$ cat config.mk
export PLATFORM = ihp-sg13g2
export DESIGN_NAME = seq_burst_det
export DESIGN_NICKNAME = d
export VERILOG_FILES = /design/src/rtl/seq_pkg.sv /design/src/rtl/seq_burst_det.sv
export SDC_FILE = /design/constraint.sdc
export NUM_CORES = 1
export LEC_CHECK = 0
export BUFFER_PORTS_ARGS = -buffer_cell sg13g2_buf_2
export CORE_AREA = 18 18 81 84
export CTS_CLUSTER_SIZE = 4
export DETAILED_ROUTE_END_ITERATION = 7
export DIE_AREA = 0 0 99 102
export GPL_TIMING_DRIVEN = 0
export SYNTH_ARGS = -nofsm -noshare
export SYNTH_HDL_FRONTEND = slang
export SYNTH_SLANG_ARGS = --single-unit
$ cat constraint.sdc
create_clock -name clk -period 1.1 [get_ports clk]
set_input_delay 0.11 -clock clk [delete_from_list [all_inputs] [get_ports clk]]
set_output_delay 0.11 -clock clk [all_outputs]
set_load 0.02 [all_outputs]
$ cat src/rtl/seq_pkg.sv
// Shared definitions for the serial burst generator/detector pair: FSM states
// and the default framing constants both ends must agree on.
package seq_pkg;

   typedef enum logic {
      IDLE  = 1'b0,
      MATCH = 1'b1
   } state_e;

   localparam int                         SEQ_QUIET_LEN = 5;
   localparam int                         SEQ_PAT_LEN   = 4;
   localparam logic [SEQ_PAT_LEN-1:0]     SEQ_PATTERN   = 4'b1010;

endpackage : seq_pkg

$ cat src/rtl/seq_burst_det.sv
// Serial burst receiver: hunts for a quiet run of zeros followed by the marker
// pattern, pulses detect/err per burst and keeps a saturating detection count.
module seq_burst_det
   import seq_pkg::*;
#(
   parameter int                 QUIET_LEN = SEQ_QUIET_LEN,
   parameter int                 PAT_LEN   = SEQ_PAT_LEN,
   parameter logic [PAT_LEN-1:0] PATTERN   = SEQ_PATTERN,
   parameter int                 CNT_W     = 8
) (
   input  logic             clk,
   input  logic             rst,
   input  logic             din,
   input  logic             clr,
   output logic             detect,
   output logic             err,
   output logic             busy,
   output logic [CNT_W-1:0] det_count
);

   localparam int                ZRUN_W    = $clog2(QUIET_LEN + 1);
   localparam int                IDX_W     = (PAT_LEN > 1) ? $clog2(PAT_LEN) : 1;
   localparam logic [ZRUN_W-1:0] ZRUN_FULL = ZRUN_W'(QUIET_LEN);
   localparam logic [IDX_W-1:0]  IDX_LAST  = IDX_W'(PAT_LEN - 1);

   state_e             state_q, state_d;
   logic [ZRUN_W-1:0]  zrun_q, zrun_d;
   logic [IDX_W-1:0]   idx_q, idx_d;
   logic               detect_q, detect_d;
   logic               err_q, err_d;
   logic               busy_q, busy_d;
   logic [CNT_W-1:0]   cnt_q, cnt_d;

   logic [IDX_W-1:0]   bit_sel;
   logic               exp_bit;
   logic [ZRUN_W-1:0]  zrun_exit;

   // The marker is sent MSB first, so idx counts down from the top bit.
   assign bit_sel   = IDX_LAST - idx_q;
   assign exp_bit   = PATTERN[bit_sel];
   // A 0 that ends a marker attempt is already the first quiet zero.
   assign zrun_exit = din ? '0 : ZRUN_W'(1);

   // NOTE: every signal assigned below gets a default first, so no path can
   // leave it unassigned and infer a latch.
   always_comb begin
      state_d  = state_q;
      zrun_d   = zrun_q;
      idx_d    = idx_q;
      detect_d = 1'b0;
      err_d    = 1'b0;
      cnt_d    = cnt_q;

      unique case (state_q)
         IDLE: begin
            if (din) begin
               zrun_d = '0;
               if (zrun_q == ZRUN_FULL) begin
                  state_d = MATCH;
                  idx_d   = IDX_W'(1);
               end
            end else if (zrun_q != ZRUN_FULL) begin
               zrun_d = zrun_q + ZRUN_W'(1);
            end
         end

         MATCH: begin
            if (din != exp_bit) begin
               err_d   = 1'b1;
               state_d = IDLE;
               idx_d   = '0;
               zrun_d  = zrun_exit;
            end else if (idx_q == IDX_LAST) begin
               detect_d = 1'b1;
               state_d  = IDLE;
               idx_d    = '0;
               zrun_d   = zrun_exit;
               if (cnt_q != '1) begin
                  cnt_d = cnt_q + CNT_W'(1);
               end
            end else begin
               idx_d = idx_q + IDX_W'(1);
            end
         end

         default: begin
            state_d = IDLE;
            idx_d   = '0;
            zrun_d  = '0;
         end
      endcase

      // Clear takes priority over a detection landing on the same edge.
      if (clr) begin
         cnt_d = '0;
      end

      busy_d = (state_d == MATCH);
   end

   // NOTE: state is updated with non-blocking assignments so every flop samples
   // the pre-edge values, independent of statement order.
   always_ff @(posedge clk or negedge rst) begin
      if (!rst) begin
         state_q  <= IDLE;
         zrun_q   <= '0;
         idx_q    <= '0;
         detect_q <= 1'b0;
         err_q    <= 1'b0;
         busy_q   <= 1'b0;
         cnt_q    <= '0;
      end else begin
         state_q  <= state_d;
         zrun_q   <= zrun_d;
         idx_q    <= idx_d;
         detect_q <= detect_d;
         err_q    <= err_d;
         busy_q   <= busy_d;
         cnt_q    <= cnt_d;
      end
   end

   assign detect    = detect_q;
   assign err       = err_q;
   assign busy      = busy_q;
   assign det_count = cnt_q;

endmodule : seq_burst_det

=== After elaboration in Yosys (flattened, before gate mapping) ===
Index checks and enable logic that the tools add are counted.

* Add/sub/neg operators: 4
* Magnitude comparators: 1
* Eq/ne operators: 10
* Muxes and demuxes: 28
* Bitwise gates (word level): 1
* Reduce and logical (&&, ||, !) cells: 6

{| class="wikitable"
|+ Operators with widths
! operator !! number
|-
| $mux W8 || 5
|-
| $mux W3 || 4
|-
| $mux W1 || 11
|-
| $add A8 B1 Y8 const B || 1
|-
| $mux W2 || 4
|-
| $ne A8 B8 Y1 const B || 1
|-
| $ne A2 B2 Y1 const B || 3
|-
| $ne A3 B3 Y1 const B || 2
|-
| $pmux W3 S2 || 1
|-
| $reduce_bool A2 Y1 || 3
|-
| $pmux W2 S2 || 1
|-
| $reduce_and A2 Y1 || 2
|-
| $reduce_and A4 Y1 || 1
|-
| $add A3 B1 Y3 const B || 1
|-
| $eq A3 B3 Y1 const B || 1
|-
| $lt A2 B3 Y1 const B || 1
|-
| $ne A3 B1 Y1 const B || 1
|-
| $add A2 B1 Y2 const B || 1
|-
| $bmux W1 S2 || 1
|-
| $eq A2 B2 Y1 const B || 1
|-
| $pmux W1 S2 || 1
|-
| $sub A2 B2 Y2 const A || 1
|-
| $ne A1 B1 Y1 || 1
|-
| $not A1 Y1 || 1
|}

* Register bits after elaboration: 16
* Bits of input ports: 4
* Output and inout port bits: 11
* Word-level logic and storage cells: 56

=== Logic depth before layout (Yosys ltp) ===
Gate-level depths: netlist of run 1.

* Word-level depth: 7
* Mapped depth: 5
* Gate-level depth less buffers: 4

=== Worst setup path before layout of run 1 ===
Ideal clock, no wire load.

* Path type: reg-to-reg
* Start: register cnt_q[0] (netlist: det_count[0])
* End: register cnt_q[6] (netlist: det_count[6])
* Setup time: 0.138 ns
* Data arrival time: 0.855 ns
* Required time: 0.962 ns
* Path slack: 0.107 ns
* Cell stages (with the launch flop): 5
* Clock period less this slack: 0.993 ns
* Cells stage by stage: dfrbpq_1 nand4_1 nor3_2 nand3_1 a221oi_1

* Cells in the longest elaborated chain, start to end: 6
* Elaborated cells on any way between the ends: 9

{| class="wikitable"
|+ Ends and longest elaborated chain
! item !! RTL line !! RTL
|-
| start: declaration || seq_burst_det.sv:32 || <nowiki>logic [CNT_W-1:0] cnt_q, cnt_d;</nowiki>
|-
| start signal: assignment || seq_burst_det.sv:119 || <nowiki>cnt_q <= cnt_d;</nowiki>
|-
| $add A8 B1 Y8 || seq_burst_det.sv:79 || <nowiki>cnt_d = cnt_q + CNT_W'(1);</nowiki>
|-
| $mux W8 || seq_burst_det.sv:78 || <nowiki>if (cnt_q != '1) begin</nowiki>
|-
| $mux W8 || seq_burst_det.sv:73 || <nowiki>end else if (idx_q == IDX_LAST) begin</nowiki>
|-
| $mux W8 || seq_burst_det.sv:68 || <nowiki>if (din != exp_bit) begin</nowiki>
|-
| $mux W8 || seq_burst_det.sv:54 || <nowiki>unique case (state_q)</nowiki>
|-
| $mux W8 || seq_burst_det.sv:94 || <nowiki>if (clr) begin</nowiki>
|}

Several ways; a longest one is shown, not always the timed one. The select of a mux whose other input is x is not followed.
A chain may end at the register's enable or synchronous reset.

==> results of run 1 <==
through the flow:
stage | power [mW] | setup slack (ns) | hold WS [ns] | cell area, um2 | cells
global placement | 0.921 | 0.0966 | 0.299 | 1600 | 99
CTS | 1.14 | 0.0156 | 0.0577 | 1690 | 110
detailed placement | 0.927 | -0.0476 | 0.258 | 1630 | 104
finish | 1.14 | 0.0719 | 0.0664 | 1760 | 117
floorplan | 0.899 | 0.107 | 0.191 | 1480 | 86
global route | 1.19 | -0.00199 | 0.0465 | 1760 | 117
sequential cells by signal, summed over array words and instances (netlist names):
name / cells
err: 1
detect: 1
zrun_q: 3
busy: 1
idx_q: 2
det_count: 8
layout make-up:
cell class | instances | area [um2]
sequential | 16 | 793
fill | 242 | 2250
clock buffer | 5 | 45.4
buffer | 2 | 30.8
multi-input combinational | 63 | 637
inverter | 5 | 27.2
timing repair buffer | 26 | 230
power by group through the flow:
stage / Sequential (mW) / Clock, mW / Combinational (mW)
6_report: 0.837 / 0.218 / 0.0816
2_1_floorplan: 0.845 / 0 / 0.0545
3_3_place_gp: 0.847 / 0 / 0.0743
3_5_place_dp: 0.848 / 0 / 0.0787
4_1_cts: 0.836 / 0.226 / 0.0798
5_1_grt: 0.837 / 0.259 / 0.0932
worst max-delay path: stages (launching register included):
cell and delay [ns]:
dfrbpq_2 0.20, buf_8 0.07, buf_8 0.07, nand2_2 0.05, buf_1 0.08, nor2_2 0.10
and3_1 0.17, mux2_1 0.16
repair_timing:
item,in CTS,in global routing
pin swaps,1,5
resized for setup,1,8
endpoints found under the setup margin,3,7
setup buffers,1,7
logic make-up after synthesis:
| family | after synthesis | synth area share |
|---|---|---|
| multiplexers | 2 | 0.0245 |
| buffers and inverters | 7 | 0.0393 |
| flip-flops | 16 | 0.530 |
| AND/OR/NAND/NOR | 45 | 0.292 |
| AO/OA/AOI/OAI | 15 | 0.104 |
| XOR/XNOR | 1 | 0.00982 |
metal layers:
layer,vias to the layer above,wire (um),GRT usage
Metal2,330,1300,0.0926
Metal3,16,1180,0.0647
Metal1,376,-,-
Metal4,0,68,0
Metal5,-,0,0
synthesized netlist by cell type:
cell / n / area [um2]
nor2_1: 6 / 43.5
and3_1: 4 / 50.8
and2_1: 3 / 27.2
nor3_1: 6 / 54.4
nand2_1: 5 / 36.3
a21oi_1: 7 / 63.5
nand2_2: 1 / 10.9
or2_1: 1 / 9.07
buf_1: 1 / 7.26
and4_1: 2 / 29.0
nor3_2: 1 / 16.3
or2_2: 1 / 10.9
buf_8: 1 / 23.6
nand4_1: 3 / 32.7
o21ai_1: 4 / 36.3
xor2_1: 1 / 14.5
nor2_2: 1 / 10.9
nand3_1: 3 / 27.2
nor2b_1: 4 / 36.3
a21o_1: 2 / 25.4
nand2b_1: 4 / 36.3
a221oi_1: 2 / 29.0
inv_1: 5 / 27.2
mux2_1: 2 / 36.3
dfrbpq_1: 16 / 784
worst max path at each step:
stage                          endpoint  slack, ns
4_1_cts        det_count[1]$_DFFE_PN0P_       0.02
3_3_place_gp   det_count[6]$_DFFE_PN0P_        0.1
6_report       det_count[1]$_DFFE_PN0P_       0.07
2_1_floorplan  det_count[6]$_DFFE_PN0P_       0.11
5_1_grt        det_count[6]$_DFFE_PN0P_     -0.002
3_5_place_dp   det_count[6]$_DFFE_PN0P_      -0.05
placed cells by master, fill, tap and decap left out, drive strengths merged, types with 3 or more instances in the layout:
| master | Yosys | final |
|---|---|---|
| and3 | 4 | 4 |
| o21ai | 4 | 4 |
| a21oi | 7 | 7 |
| nand3 | 3 | 3 |
| nand2 | 6 | 6 |
| nand4 | 3 | 3 |
| dfrbpq | 16 | 16 |
| nor2b | 4 | 4 |
| and2 | 3 | 3 |
| nor3 | 7 | 7 |
| nor2 | 7 | 7 |
| inv | 5 | 5 |
| buf | 2 | 33 |
| nand2b | 4 | 4 |
==> metrics, run 1 <==
placer congestion estimate 0.452; final number of setup-violating endpoints 0; internal power consumption 0.943 mW; number of cells traversed by the worst register-to-register path 7; Pleak 148 nW; Max-cap violations 0; register clock-pin slew on the reported worst setup and hold paths 0.05 ns; die area 0.0101 mm2; initial DRC count 50; Worst Skew 0.00608 ns; number of max-fanout violations in the final report 0; highest net fanout along the worst path 8; depth of the worst hold-timing path 2; mean instance size in the synthesized netlist 17.2 um2; Final Max Slew Viols 0; global routing usage summed across all routing layers 0.0387; Final min period 1.03 ns; power share of the clock group 0.192; initial standard-cell utilization of the core 0.369; final routed wire length divided by cell count 21.8 um; switching part of the total power 0.170; startpoint of the worst setup timing path busy$_DFF_PN0_; Worst Hold Launch clr; PwrDens 645 mW/mm2; number of warnings reported in the yosys synthesis log 1; endpoint arrival time on the critical path 1.09 ns; startpoint of the worst register-to-register path busy$_DFF_PN0_; remaining antenna violation count after routing 0; post-synthesis register bit count 16; proportion of power drawn by flip-flops and latches 0.736; combinational share of power 0.072; P&R area growth vs syn 19.3%; post-layout util 0.440; global route total overflow 0; CP Class register to register; achievable clock frequency 973 MHz; Seq/Total Area, Yosys 0.530; drt via density 6.17; data required time at the worst endpoint 1.17 ns; Clock Root Buffer buf_2; endpoint of the worst-slack reg-to-reg timing path det_count[1]$_DFFE_PN0P_; final hold violations 0; die boundary width 99 um; number of different library cells in the post-synthesis netlist 25; Port Buf Inserts 13; netlist area before placement 0.00148 mm2; synthesized netlist cell count 86; net count after synthesis 90; register-to-register setup slack 0.07 ns; via count of the routed design 722; Post-DP HPWL 1810 um; number of buffers added to fix hold violations after cts 0; largest net degree at the start of global routing 9; maximum root-to-sink buffer count 2; setup TNS 0 ns; DIE HEIGHT 102 um; Endpoint, Worst Hold det_count[4]$_DFFE_PN0P_; result of the run completed; Cell Rows 17; crit path capture type register; CP startpoint kind register; count of boundary I/O pins 15; total length of routed wires 2550 um; CTS sink count 16; antenna violations before repair 0; Tcrit/Tclk final 0.935; # nets final 123; number of H-tree levels 2; path category of the worst min-delay check input port to register; number of global-route vias before repair 702; sw power 0.194 mW; wire length of the first global-routing pass 4190 um; relative slew slack 0.909; TritonCTS Buffers 5; CTS tree built; share of final-layout standard cells stronger than drive strength 1 0.256; clock latency on the worst-skew pair 0.18 ns; drc violations 0; Tapcells 0; measured slew at the worst slew-check pin 0.227 ns; ANT cells 0; core area 0.00401 mm2; maximum resistive drop on vdd 4.63 mV; iteration count of the initial detailed-routing pass 4
Power figures use the tool's default switching activity.
==> run 2, diff against run 1 <==
==> constraint.sdc (replaced) <==
create_clock -name clk -period 1.1 [get_ports clk]
set_input_delay 0.11 -clock clk [delete_from_list [all_inputs] [get_ports clk]]
set_output_delay 0.11 -clock clk [all_outputs]
set_load 0.1 [all_outputs]
==> run 2 against run 1 <==
Global-route usage grew 0.21 points; worst setup slack got worse by 0.0079 ns; sequential power about the same; die area is the same; fmax is 0.76% lower; combinational power increased by 7.4%; hold slack got worse by 0.0095 ns; critical endpoint unchanged; largest power group unchanged; register-to-register slack hardly changed; critical path depth unchanged; utilization increased by 0.54 points; highest routed layer unchanged.
==> metrics, run 2 (same netlist as run 1, synthesis figures left out) <==
result of the run completed (unchanged); CTS sink count 16 (unchanged); hold slack final 0.0569 ns (was 0.0664 ns); CP startpoint kind register (unchanged); Clock Root Buffer buf_2 (unchanged); final number of setup-violating endpoints 0 (unchanged); endpoint arrival time on the critical path 1.11 ns (was 1.09 ns); data required time at the worst endpoint 1.18 ns (was 1.17 ns); number of H-tree levels 2 (unchanged); final instance area 0.00179 mm2 (was 0.00176 mm2); Worst Skew 0.0101 ns (was 0.00608 ns); delay of the slowest cell on the worst path 0.20 ns (about the same); largest net degree at the start of global routing 9 (unchanged); die boundary width 99 um (unchanged); placer congestion estimate 0.452 (about the same); register clock-pin slew on the reported worst setup and hold paths 0.05 ns (about the same); measured slew at the worst slew-check pin 0.236 ns (was 0.227 ns); sequence of cells on the critical path buf_8 -> buf_8 -> nand2_2 -> buf_1 -> nor2_2 -> and3_1 -> mux2_1 (unchanged); area after detailed placement 0.00165 mm2 (was 0.00163 mm2); Tcrit/Tclk final 0.942 (was 0.935); setup repair after global routing missed its margin no; depth of the worst hold-timing path 2 (unchanged); Final min period 1.04 ns (was 1.03 ns); number of max-fanout violations in the final report 0 (unchanged); total length of routed wires 2650 um (was 2550 um); final std cells w/o fill 119 (was 117); via count of the routed design 694 (was 722); Post-DP HPWL 1810 um (about the same); maximum resistive drop on vdd 5.00 mV (was 4.63 mV); most common library cell in the layout ignoring fill and taps buf_2 (unchanged); ANT cells 0 (unchanged); most frequent cell on the critical path buf_8 (unchanged); clock latency on the worst-skew pair 0.19 ns (was 0.18 ns); buffering stage count on the worst path with inverters included 3 (unchanged); crit path capture type register (unchanged); CP Class register to register (unchanged); max FFs per register 8 (unchanged); initial DRC count 42 (was 50); count of boundary I/O pins 15 (unchanged); most frequent cells in the layout buf_2, buf_1, dfrbpq_2 (was buf_2, buf_1, dfrbpq_1); delay-heaviest family, CP simple AND/OR/NAND/NOR gates (unchanged); pre-CTS setup slack -0.0425 ns (was -0.0476 ns); number of cells traversed by the worst register-to-register path 7 (unchanged); maximum root-to-sink buffer count 2 (unchanged); startpoint of the worst register-to-register path busy$_DFF_PN0_ (unchanged); die area 0.0101 mm2 (unchanged); Port Buf Inserts 13 (unchanged); global route total overflow 0 (unchanged); share of final-layout standard cells stronger than drive strength 1 0.286 (was 0.256); endpoint of the worst-slack reg-to-reg timing path det_count[1]$_DFFE_PN0P_ (unchanged); Final Max Slew Viols 0 (unchanged); core area 0.00401 mm2 (unchanged); Tapcells 0 (unchanged); final hold violations 0 (unchanged); cell at the slowest stage of the critical path dfrbpq_2 (unchanged); drc violations 0 (unchanged); iteration count of the initial detailed-routing pass 4 (unchanged); # nets final 122 (was 123); Pwr Total 1.18 mW (was 1.14 mW); achievable clock frequency 965 MHz (was 973 MHz); Cell Rows 17 (unchanged); Setup WS post-layout 0.0641 ns (was 0.0719 ns); Endpoint, Worst Hold det_count[4]$_DFFE_PN0P_ (unchanged); Pleak 148 nW (about the same); DIE HEIGHT 102 um (unchanged); remaining antenna violation count after routing 0 (unchanged); initial standard-cell utilization of the core 0.369 (unchanged); placed cell count 104 (unchanged); path category of the worst min-delay check input port to register (unchanged); wire length of the first global-routing pass 4360 um (was 4190 um); number of global-route vias before repair 696 (was 702); relative slew slack 0.906 (was 0.909); register-to-register setup slack 0.06 ns (was 0.07 ns); CTS tree built (unchanged); PwrDens 664 mW/mm2 (was 645 mW/mm2); highest net fanout along the worst path 8 (unchanged); Max-cap violations 0 (unchanged); Worst Hold Launch clr (unchanged); final routed wire length divided by cell count 22.2 um (was 21.8 um); antenna violations before repair 0 (unchanged); post-layout util 0.445 (was 0.440); setup TNS 0 ns (unchanged); P&R area growth vs syn 20.7% (was 19.3%); drt via density 5.83 (was 6.17); TritonCTS Buffers 5 (unchanged); global routing usage summed across all routing layers 0.0408 (was 0.0387)
## run 2: cell types whose count changed in the layout (fill, tap and decap cells not counted)
cell | previous run | this run
dfrbpq_1 | 11 | 7
dfrbpq_2 | 5 | 9
buf_1 | 12 | 14
## run 2: timing repair
action / in CTS / in global routing
setup buffers: 3 / 4
pin swaps: 1 / 5
hold buffers: 0 / 0
endpoints found under the setup margin: 4 / 6
gates resized for setup: 1 / 3
## run 2: where the power goes
| part | internal (mW) | switching (mW) | total (mW) |
|---|---|---|---|
| Sequential | 0.818 | 0.0190 | 0.837 |
| Clock | 0.120 | 0.140 | 0.260 |
| Combinational | 0.0352 | 0.0524 | 0.0876 |
## run 2: worst register-to-register path: stages, from the launching register on
cell and delay [ns]:
dfrbpq_2 0.20, buf_8 0.07, buf_8 0.07, nand2_2 0.05
buf_1 0.08, nor2_2 0.12, and3_1 0.17, mux2_1 0.16
## run 2: layout make-up
cell class | count | area (um2)
timing repair buffer | 25 | 223
sequential | 16 | 800
inverter | 5 | 27.2
clock buffer | 8 | 67.1
multi-input combinational | 63 | 637
fill | 241 | 2220
buffer | 2 | 30.8
## run 2: how the worst max path moves through the flow
stage | startpoint | end | slack [ns] | cells after the start
after floorplan | det_count[0]$_DFFE_PN0P_ | det_count[6]$_DFFE_PN0P_ | -0.006 | 4
after global placement | din | det_count[6]$_DFFE_PN0P_ | 0.11 | 5
after detailed placement | busy$_DFF_PN0_ | det_count[6]$_DFFE_PN0P_ | -0.04 | 6
after CTS | det_count[4]$_DFFE_PN0P_ | det_count[1]$_DFFE_PN0P_ | 0.02 | 5
after global routing | busy$_DFF_PN0_ | det_count[6]$_DFFE_PN0P_ | 0.01 | 6
final | busy$_DFF_PN0_ | det_count[1]$_DFFE_PN0P_ | 0.06 | 7
## run 2: per-layer routing
layer,track usage,share of wire,wire (um),up-vias
Metal2,0.102,0.54,1420,312
Metal4,0,0.011,30,0
Metal3,0.0643,0.45,1190,6
Metal1,-,-,-,376
Metal5,0,0,0,-
==> run 3, diff against run 2 <==
- ABC_AREA: unset -> 1
==> run 3 against run 2 <==
Hold slack improved by 0.029 ns; clock power about the same; clock skew increased by 0.0011 ns; register-to-register slack got worse by 0.02 ns; worst setup slack lost 0.021 ns; die area stayed put; synthesized cell count is 21% higher; final cell count up 18%; global-route usage is 0.11 points higher; combinational power grew 14%; sequential power rose by 4.4%; critical path type unchanged; critical endpoint is now det_count[4]$_DFFE_PN0P_.
==> metrics, run 3 <==
maximum resistive drop on vdd 6.42 mV (was 5.00 mV); count leader, synth nand2_1 (was dfrbpq_1); delay-heaviest family, CP simple AND/OR/NAND/NOR gates (unchanged); CP startpoint kind register (unchanged); net count after synthesis 108 (was 90); largest net degree at the start of global routing 9 (unchanged); register-to-register setup slack 0.04 ns (was 0.06 ns); Clock Root Buffer buf_2 (unchanged); result of the run completed (unchanged); number of global-route vias before repair 720 (was 696); Synth area leader dfrbpq_1 (unchanged); most used flip-flop cell after synthesis dfrbpq_1 (unchanged); CTS tree built (unchanged); number of H-tree levels 2 (unchanged); CTS sink count 16 (unchanged); Post-DP HPWL 2030 um (was 1810 um); Max-cap violations 0 (unchanged); initial standard-cell utilization of the core 0.372 (was 0.369); number of max-fanout violations in the final report 0 (unchanged); endpoint arrival time on the critical path 1.14 ns (was 1.11 ns); via count of the routed design 825 (was 694); post-layout util 0.457 (was 0.445); remaining antenna violation count after routing 0 (unchanged); synth top area cells dfrbpq_1, nand2_1, nand3_1 (was dfrbpq_1, a21oi_1, nor3_1); synthesized netlist cell count 104 (was 86); measured slew at the worst slew-check pin 0.229 ns (was 0.236 ns); Final Max Slew Viols 0 (unchanged); global routing usage summed across all routing layers 0.0419 (was 0.0408); setup repair after global routing missed its margin yes (was no); data required time at the worst endpoint 1.18 ns (about the same); core area 0.00401 mm2 (unchanged); hold slack final 0.0860 ns (was 0.0569 ns); relative slew slack 0.909 (was 0.906); Synth top area share 0.525 (was 0.530); die area 0.0101 mm2 (unchanged); cell at the slowest stage of the critical path dfrbpq_2 (unchanged); buffering stage count on the worst path with inverters included 2 (was 3); total length of routed wires 2980 um (was 2650 um); final routed wire length divided by cell count 21.3 um (was 22.2 um); fillers 253 (was 241); setup TNS 0 ns (unchanged); wire length of the first global-routing pass 4470 um (was 4360 um); initial DRC count 78 (was 42); pre-CTS setup slack -0.110 ns (was -0.0425 ns); count of boundary I/O pins 15 (unchanged); Cell Rows 17 (unchanged); Worst Skew 0.0111 ns (was 0.0101 ns); Port Buf Inserts 14 (was 13); Tapcells 0 (unchanged); die boundary width 99 um (unchanged); maximum root-to-sink buffer count 2 (unchanged); Seq/Total Area, Yosys 0.525 (was 0.530); post-synthesis register bit count 16 (unchanged); number of warnings reported in the yosys synthesis log 1 (unchanged); final number of setup-violating endpoints 0 (unchanged); highest net fanout along the worst path 4 (was 8); most frequent cells in the layout nand2_1, buf_2, inv_1 (was buf_2, buf_1, dfrbpq_2); top cells by count, synth nand2_1, dfrbpq_1, inv_1 (was dfrbpq_1, a21oi_1, nor2_1, nor3_1); area after detailed placement 0.00165 mm2 (about the same); final hold violations 0 (unchanged); share of final-layout standard cells stronger than drive strength 1 0.243 (was 0.286); # nets final 143 (was 122); CP Class register to register (unchanged); DIE HEIGHT 102 um (unchanged); P&R area growth vs syn 22.6% (was 20.7%); global route total overflow 0 (unchanged); delay of the slowest cell on the worst path 0.20 ns (about the same); iteration count of the initial detailed-routing pass 4 (unchanged); placer congestion estimate 0.470 (was 0.452); PwrDens 675 mW/mm2 (was 664 mW/mm2); ANT cells 0 (unchanged); netlist area before placement 0.00149 mm2 (was 0.00148 mm2); TritonCTS Buffers 5 (unchanged); register clock-pin slew on the reported worst setup and hold paths 0.06 ns (was 0.05 ns); final instance area 0.00183 mm2 (was 0.00179 mm2); Final min period 1.06 ns (was 1.04 ns); drc violations 0 (unchanged); path category of the worst min-delay check input port to register (unchanged); most frequent cell on the critical path nand3_1 (was buf_8); most common library cell in the layout ignoring fill and taps nand2_1 (was buf_2); number of different library cells in the post-synthesis netlist 16 (was 25); mean instance size in the synthesized netlist 14.4 um2 (was 17.2 um2); antenna violations before repair 0 (unchanged); Pleak 142 nW (was 148 nW); Tcrit/Tclk final 0.961 (was 0.942); crit path capture type register (unchanged); clock latency on the worst-skew pair 0.19 ns (about the same); number of buffers added to fix hold violations after cts 0 (unchanged); Setup WS post-layout 0.0430 ns (was 0.0641 ns); drt via density 5.89 (was 5.83); max FFs per register 8 (unchanged); achievable clock frequency 946 MHz (was 965 MHz); sequence of cells on the critical path nand3_1 -> buf_4 -> nor3_2 -> nand4_1 -> nand2_2 -> buf_2 -> nand3_1 -> nand2_1 (was buf_8 -> buf_8 -> nand2_2 -> buf_1 -> nor2_2 -> and3_1 -> mux2_1)
[run 3: cells by family after synthesis]
| kind of cell | count (synthesis) | synth area share |
|---|---|---|
| xor gates and xnor gates | 1 | 0.00972 |
| AOI/OAI and AO/OA | 14 | 0.0923 |
| buffers and inverters | 17 | 0.0632 |
| and+or+nand+nor | 56 | 0.310 |
| DFF | 16 | 0.525 |
[run 3: power by group]
group / internal, mW / switching [mW] / total, mW
registers: 0.847 / 0.0278 / 0.874
logic: 0.0349 / 0.0655 / 0.100
clock network: 0.120 / 0.140 / 0.261
[run 3: final cells by class]
type	count	area, um2	share of cell area
clock buffer	8	67.1	0.0367
inverter	17	96.2	0.0525
multi-input combinational	71	619	0.338
sequential	16	795	0.434
timing repair buffer	28	254	0.139
[run 3: stage by stage]
| stage | power (mW) | std cells |
|---|---|---|
| final | 1.24 | 140 |
| after CTS | 1.24 | 135 |
| after detailed placement | 0.986 | 121 |
| after global routing | 1.28 | 140 |
| after floorplan | 0.948 | 104 |
| after global placement | 0.976 | 118 |
[run 3: per-layer routing]
metal,up-vias,global-route usage,wire length [um]
Metal5,-,0,6
Metal2,360,0.113,1570
Metal1,420,-,-
Metal4,2,0,194
Metal3,43,0.0602,1210
[run 3: path summary, 6_finish.rpt]
path                                            end                startpoint  cells past startpoint
max                        det_count[4]$_DFFE_PN0P_  det_count[0]$_DFFE_PN0P_                      8
min                        det_count[7]$_DFFE_PN0P_                       clr                      2
max reg2reg                det_count[4]$_DFFE_PN0P_  det_count[0]$_DFFE_PN0P_                      8
min reg2reg                          busy$_DFF_PN0_            busy$_DFF_PN0_                      1
max in group asynchronous     zrun_q[0]$_DFFE_PN0P_                       rst                      3
min in group asynchronous          detect$_DFF_PN0_                       rst                      1
[run 3: what timing repair did]
action                                  4_1_cts  5_1_grt
endpoints found under the setup margin        6        7
setup buffers                                 6        5
pin swaps                                     2        3
endpoints found under the hold margin         0        0
gates resized for setup                       0        3
